===== src/rtl/l3_mem_responder.sv =====
`default_nettype none
// ============================================================================
// Module   : l3_mem_responder
// Brief    : Fixed-latency, single-outstanding memory responder for the L3
//            refill/writeback port, backed by an internal register file.
// Revision : 1.0 - initial release
// ============================================================================
module l3_mem_responder #(
   parameter int ADDR_W  = 6,
   parameter int DATA_W  = 32,
   parameter int LATENCY = 3
) (
   input  logic              clk,
   input  logic              rst,
   input  logic              req_valid,
   output logic              req_ready,
   input  logic              req_we,
   input  logic [ADDR_W-1:0] req_addr,
   input  logic [DATA_W-1:0] req_wdata,
   output logic              rsp_valid,
   input  logic              rsp_ready,
   output logic [DATA_W-1:0] rsp_rdata,
   output logic              rsp_wr_ack,
   output logic [15:0]       served_cnt
);

   localparam int         c_depth    = 2 ** ADDR_W;
   localparam logic [3:0] c_cnt_load = 4'(LATENCY - 1);

   if (LATENCY < 1 || LATENCY > 15) begin : g_latency_check
      $error("l3_mem_responder: LATENCY must be in 1..15");
   end

   typedef enum logic [1:0] {
      S_IDLE = 2'd0,
      S_WAIT = 2'd1,
      S_RESP = 2'd2
   } state_t;

   state_t              r_state;
   state_t              w_next;
   logic [3:0]          r_cnt;
   logic                r_we;
   logic [ADDR_W-1:0]   r_addr;
   logic [DATA_W-1:0]   r_mem [c_depth];
   logic [DATA_W-1:0]   r_rdata;
   logic                r_wr_ack;
   logic [15:0]         r_served_cnt;
   logic                w_accept;
   logic                w_handshake;
   logic                w_wait_done;

   // Handshake qualifiers depend only on the state register, never on req_valid for ready.
   assign req_ready   = (r_state == S_IDLE);
   assign rsp_valid   = (r_state == S_RESP);
   assign w_accept    = req_ready & req_valid;
   assign w_handshake = rsp_valid & rsp_ready;
   assign w_wait_done = (r_state == S_WAIT) && (r_cnt == 4'd1);

   assign rsp_rdata   = r_rdata;
   assign rsp_wr_ack  = r_wr_ack;
   assign served_cnt  = r_served_cnt;

   always_ff @(posedge clk or posedge rst) begin
      if (rst) begin
         r_state <= S_IDLE;
      end else begin
         r_state <= w_next;
      end
   end

   always_comb begin
      w_next = r_state;
      case (r_state)
         S_IDLE: begin
            if (w_accept) begin
               w_next = (LATENCY == 1) ? S_RESP : S_WAIT;
            end
         end
         S_WAIT: begin
            if (w_wait_done) begin
               w_next = S_RESP;
            end
         end
         S_RESP: begin
            if (rsp_ready) begin
               w_next = S_IDLE;
            end
         end
         default: w_next = S_IDLE;
      endcase
   end

   // Writes commit at the accept edge so a following read sees the new data.
   always_ff @(posedge clk or posedge rst) begin
      if (rst) begin
         for (int i = 0; i < c_depth; i++) begin
            r_mem[i] <= '0;
         end
      end else if (w_accept && req_we) begin
         r_mem[req_addr] <= req_wdata;
      end
   end

   always_ff @(posedge clk or posedge rst) begin
      if (rst) begin
         r_cnt        <= '0;
         r_we         <= 1'b0;
         r_addr       <= '0;
         r_rdata      <= '0;
         r_wr_ack     <= 1'b0;
         r_served_cnt <= '0;
      end else begin
         if (w_accept) begin
            r_cnt  <= c_cnt_load;
            r_we   <= req_we;
            r_addr <= req_addr;
            // Single-cycle latency skips WAIT, so the response loads at the accept edge.
            if (LATENCY == 1) begin
               r_rdata  <= req_we ? '0 : r_mem[req_addr];
               r_wr_ack <= req_we;
            end
         end else if (r_state == S_WAIT) begin
            r_cnt <= r_cnt - 4'd1;
            if (w_wait_done) begin
               r_rdata  <= r_we ? '0 : r_mem[r_addr];
               r_wr_ack <= r_we;
            end
         end
         if (w_handshake) begin
            r_served_cnt <= r_served_cnt + 16'd1;
         end
      end
   end

endmodule
`default_nettype wire


===== config.mk =====
export PLATFORM = ihp-sg13g2
export DESIGN_NAME = l3_mem_responder
export DESIGN_NICKNAME = d
export VERILOG_FILES = /design/src/rtl/l3_mem_responder.sv
export SDC_FILE = /design/constraint.sdc
export NUM_CORES = 2
export LEC_CHECK = 0
export ABC_CLOCK_PERIOD_IN_PS = 56400
export BUFFER_PORTS_ARGS = -buffer_cell sg13g2_buf_4
export CAP_MARGIN = 10
export CORE_MARGIN = 20
export CORE_UTILIZATION = 55
export CTS_CLUSTER_DIAMETER = 100
export DETAILED_ROUTE_END_ITERATION = 8
export PLACE_DENSITY = 0.83
export REMOVE_ABC_BUFFERS = 1
export SYNTH_ARGS = -nofsm -noshare
export SYNTH_HDL_FRONTEND = slang
export SYNTH_SLANG_ARGS = --single-unit

===== constraint.sdc =====
create_clock -name clk -period 56.4 [get_ports clk]
set_clock_uncertainty 0.2 [all_clocks]
set_input_delay 14.1 -clock clk [delete_from_list [all_inputs] [get_ports clk]]
set_output_delay 14.1 -clock clk [all_outputs]
set_load 0.05 [all_outputs]

-- Yosys cells after proc, flatten, opt, wreduce, memory -nomap -nowiden
Cells that the tools add are included.
W data, S select, Z words.
- muxes and demuxes: 13
- add/sub/neg operators: 2
- bitwise operators: 5
- equality and inequality tests: 6
- reduce and logical (&&, ||, !) cells: 7
- magnitude comparators: 3
- operators with widths (kind ; number):
    $bwmux W2048 ; 1
    $bmux W32 S6 ; 1
    $demux W32 S6 ; 1
    $mux W32 ; 4
    $add A16 B1 Y16 const B ; 1
    $ge A7 B7 Y1 const B ; 2
    $not A6 Y7 ; 2
    $mux W4 ; 2
    $lt A7 B1 Y1 const B ; 1
    $mux W2 ; 3
    $pmux W2 S3 ; 1
    $reduce_and A3 Y1 ; 2
    $eq A4 B1 Y1 const B ; 1
    $ne A2 B1 Y1 const B ; 2
    $sub A4 B1 Y4 const B ; 1
    $logic_and A1 B1 Y1 ; 3
    $and A1 B1 Y1 ; 2
    $eq A2 B1 Y1 const B ; 1
    $eq A2 B2 Y1 const B ; 1
    $logic_not A2 Y1 ; 1
    $ne A2 B2 Y1 const B ; 1
    $reduce_bool A2 Y1 ; 1
    $not A1 Y1 ; 1
- output and inout port bits: 51
- bits of input ports: 43
- logic and storage cells: 107
- register bits after elaboration: 2110

-- Longest topological paths before layout
- depth after elaboration: 6
- depth in mapped cells: 11
- gate-level depth less buffers: 6

-- Worst setup path before layout
Ideal clock, no wire load.
- path type: input to register
- start point: input rsp_ready
- end point: register r_served_cnt[15], in the netlist served_cnt[15]
- path buffers: 4
- stages on the path: 10
- data required time: 56.071 ns
- setup slack: 40.851 ns
- data arrival time: 15.220 ns
- setup time: 0.129 ns
- path through: buf_8 nand4_1 nor3_2 buf_8 and4_1 buf_8 and3_2 buf_2 nand4_1 xnor2_1
- longest elaborated chain between the ends: 1
- RTL lines (item ; RTL line ; text):
    from (decl) ; 21 ; input logic rsp_ready,
    $and A1 B1 Y1 ; 57 ; assign w_handshake = rsp_valid & rsp_ready;
    to (signal assigned) ; 131 ; r_served_cnt <= r_served_cnt + 16'd1;
    to (decl) ; 48 ; logic [15:0] r_served_cnt;
Every way passes these cells.
A chain may end at the register's enable or synchronous reset.

==> out/qor.yml <==
finalWorstSetupSlack_ns: 39.44
drv_slew: 0
r2r-start: "r_addr[0]"
stdcell_area_sq_um: 196000
grt_max_degree: 17
cts_tree: "done"
required_ns: 56.48
topRoutingLayerUsed: "Metal5"
io_buffers: 93
ant_nets: 0
crit_chain: "buf_4 > inv_1 > buf_1 > buf_1 > buf_1 > buf_1 > buf_1 > buf_1 > buf_1 > buf_1 > buf_1 > buf_1 > buf_1 > buf_1"
r2r_cells: 15
antenna_found_initial: 2
grt_pass1_wl_um: 540000
wl_um: 374000
rrSetupSlack_ns: 51.90
drtPass1Iterations: 5
hpwl_um: 268000
row_count: 150
nets: 7156
initial_core_util_pct: 55.6
antenna_cells: 0
die_w_um: 613
ys_types: 36
peakVddDrop_v: 0.000601
timing.final.crit_period_ns: 16.96
drc: 0
crit_path_max_incr_delay_ns: 0.26
die_h_um: 613
crit_fanout: 8
htree_levels: 6
setup_viol: 0
ys_seq_elements: 2110
wl_per_cell_um: 52.4
post-route-util_pct: 60.5
worst_setup_path_end_kind: "async pin"
cts_resized: 0
hold_viol_final: 0
final_cells: 7147
num_io_pins: 94
critPathMostFrequentCell: "buf_1"
place_area_sq_um: 179000
n_tap_cell: 0
grt-ovfl-total: 0
grt_pass1_vias: 61400
period_share_pct: 30.1
worstPathArrival_ns: 17.04
vias_per_cell: 8.20
synth_cells: 6247
drv_fanout: 1
synth.avg_cell_area_sq_um: 28.9
cts_hold_buf: 0
placed_cells: 6764
critPathKind: "input pin to async pin"
status: "finished, violations left"
synth_top_area_share_pct: 57.3
reg2reg_to: "rsp_rdata[8]"
syn_to_final_growth_pct: 8.75
ys_seq_area_share_pct: 57.3
clk_latency_ns: 0.46
wl_metal4_um: 14600
critPathLaunchType: "input pin"
path_clk_slew_ns: 0.02
setup_tns_ns: 0
wl_metal2_um: 191000
core_area_sq_um: 325000
cap_violations: 0
crit_slowest_cell: "buf_1"
die-area_sq_um: 376000
hold_end: "served_cnt[15]"
slew_headroom_pct: 56.1
drive_above_1_share_pct: 7.23
synth.largest_area_cell: "dfrbpq_1"
power_density_nw_per_um2: 23.3
drtIter0Drc: 4052
gp_congestion: 0.488
vias: 58600
synth_area_sq_um: 181000
cts_setup_buffers: 0
whs_path_depth: 1
rsz0062_at_grt: "no"
min_from: "served_cnt[15]"
worst_slew_pin_slew_ns: 1.10
cts_buffers: 347
cts.sinks: 2110
track_usage_pct: 12.4
synthTopCellsByArea: "dfrbpq_1, mux2_1, mux4_1"
dp_slack_ns: 39.05
cts_root_buf: "buf_16"
p_leak_nw: 9710
wl_metal3_um: 168000
synth-main-ff-cell: "dfrbpq_1"
fmax_mhz: 59.0
violations: "max-fanout violations"
clk_path_buf_depth: 4
hold_class: "register to register"
yosysWarnings: 1
## cells in the mapped netlist, types with 3 or more instances
| master | number |
|---|---|
| mux2_1 | 2136 |
| dfrbpq_1 | 2110 |
| mux4_1 | 532 |
| buf_1 | 284 |
| buf_8 | 167 |
| buf_4 | 149 |
| o21ai_1 | 114 |
| buf_2 | 112 |
| nand2b_1 | 86 |
| a22oi_1 | 77 |
| nand2_1 | 69 |
| nor2_1 | 67 |
| nand3_1 | 53 |
| buf_16 | 48 |
| a221oi_1 | 40 |
| nor2_2 | 32 |
| a21oi_1 | 29 |
| nand4_1 | 22 |
| nor2b_1 | 22 |
| and2_1 | 18 |
| inv_1 | 16 |
| xnor2_1 | 12 |
| nor4_1 | 10 |
| nor3_1 | 7 |
| or2_1 | 5 |
| and4_1 | 4 |
| nand3b_1 | 4 |
| xor2_1 | 4 |
| and3_1 | 3 |
| inv_2 | 3 |
| nand2_2 | 3 |
| nor3_2 | 3 |
| or3_1 | 3 |
## per-layer routing
metal,vias to the layer above,track usage [%]
Metal1,27000,-
Metal3,1820,20.0
Metal5,-,0.0480
Metal2,29700,30.0
Metal4,37,0.447
## power by group
part	internal (W)	switching [W]
combinational	0.000516	0.000388
sequential	0.00216	0.0000440
clock	0.000977	0.000474
total	0.00366	0.000906
## logic make-up after synthesis
| group | after synthesis | synth area share (%) |
|---|---|---|
| mux | 2668 | 32.7 |
| flops | 2110 | 57.3 |
| buf+inv | 779 | 6.35 |
| simple gates | 413 | 2.06 |
| compound gates | 261 | 1.51 |
| xor+xnor | 16 | 0.129 |
## worst max path at each step
stage          start    endpoint  slack [ns]  cells past startpoint
2_1_floorplan    rst   r_addr[0]        6.63                      1
3_3_place_gp     rst  r_mem[287]       39.13                     14
3_5_place_dp     rst  r_mem[127]       39.05                     14
4_1_cts          rst  r_mem[127]       39.62                     14
5_1_grt          rst  r_mem[127]       39.40                     14
6_report         rst  r_mem[127]       39.44                     14
## flip-flops by register name (all words and copies together), names as in the netlist
| name | flops |
|---|---|
| served_cnt | 16 |
| r_we | 1 |
| r_addr | 6 |
| r_state | 2 |
| r_mem | 2048 |
| rsp_wr_ack | 1 |
| rsp_rdata | 32 |
| r_cnt | 4 |
## cell type report
type / instances / area, sq um
clock inverters: 3 / 23.6
fillers: 13700 / 128000
flip-flops and latches: 2110 / 103000
multi-input cells: 3358 / 65700
inverters: 19 / 109
repair buffers: 1277 / 9940
clock buffers: 380 / 17200
## stage by stage
stage	hold slack, ns	power, W
after floorplan	0.0911	0.00429
after global placement	0.0727	0.00310
after detailed placement	0.0802	0.00311
after CTS	0.0871	0.00454
after global routing	0.0926	0.00464
final	0.0810	0.00457
## layout by cell type (no fill, tap or decap), types with 5 or more instances in the layout
| cell | instances |
|---|---|
| buf_1 | 1184 |
| nor2_1 | 67 |
| nor2_2 | 32 |
| a22oi_1 | 77 |
| and2_1 | 18 |
| nand3_1 | 53 |
| inv_1 | 17 |
| nand4_1 | 22 |
| nand2b_1 | 86 |
| a221oi_1 | 40 |
| nor2b_1 | 22 |
| o21ai_1 | 114 |
| or2_1 | 5 |
| nor4_1 | 10 |
| dfrbpq_1 | 2110 |
| nor3_1 | 7 |
| mux2_1 | 2136 |
| nand2_1 | 69 |
| buf_16 | 378 |
| mux4_1 | 532 |
| xnor2_1 | 12 |
| a21oi_1 | 29 |
| buf_4 | 93 |
## worst max-delay path, delay by kind of cell
family,cells,cell delay (ns)
buffers and inverters,14,2.94
No activity file was read; power rests on OpenSTA's default activity.
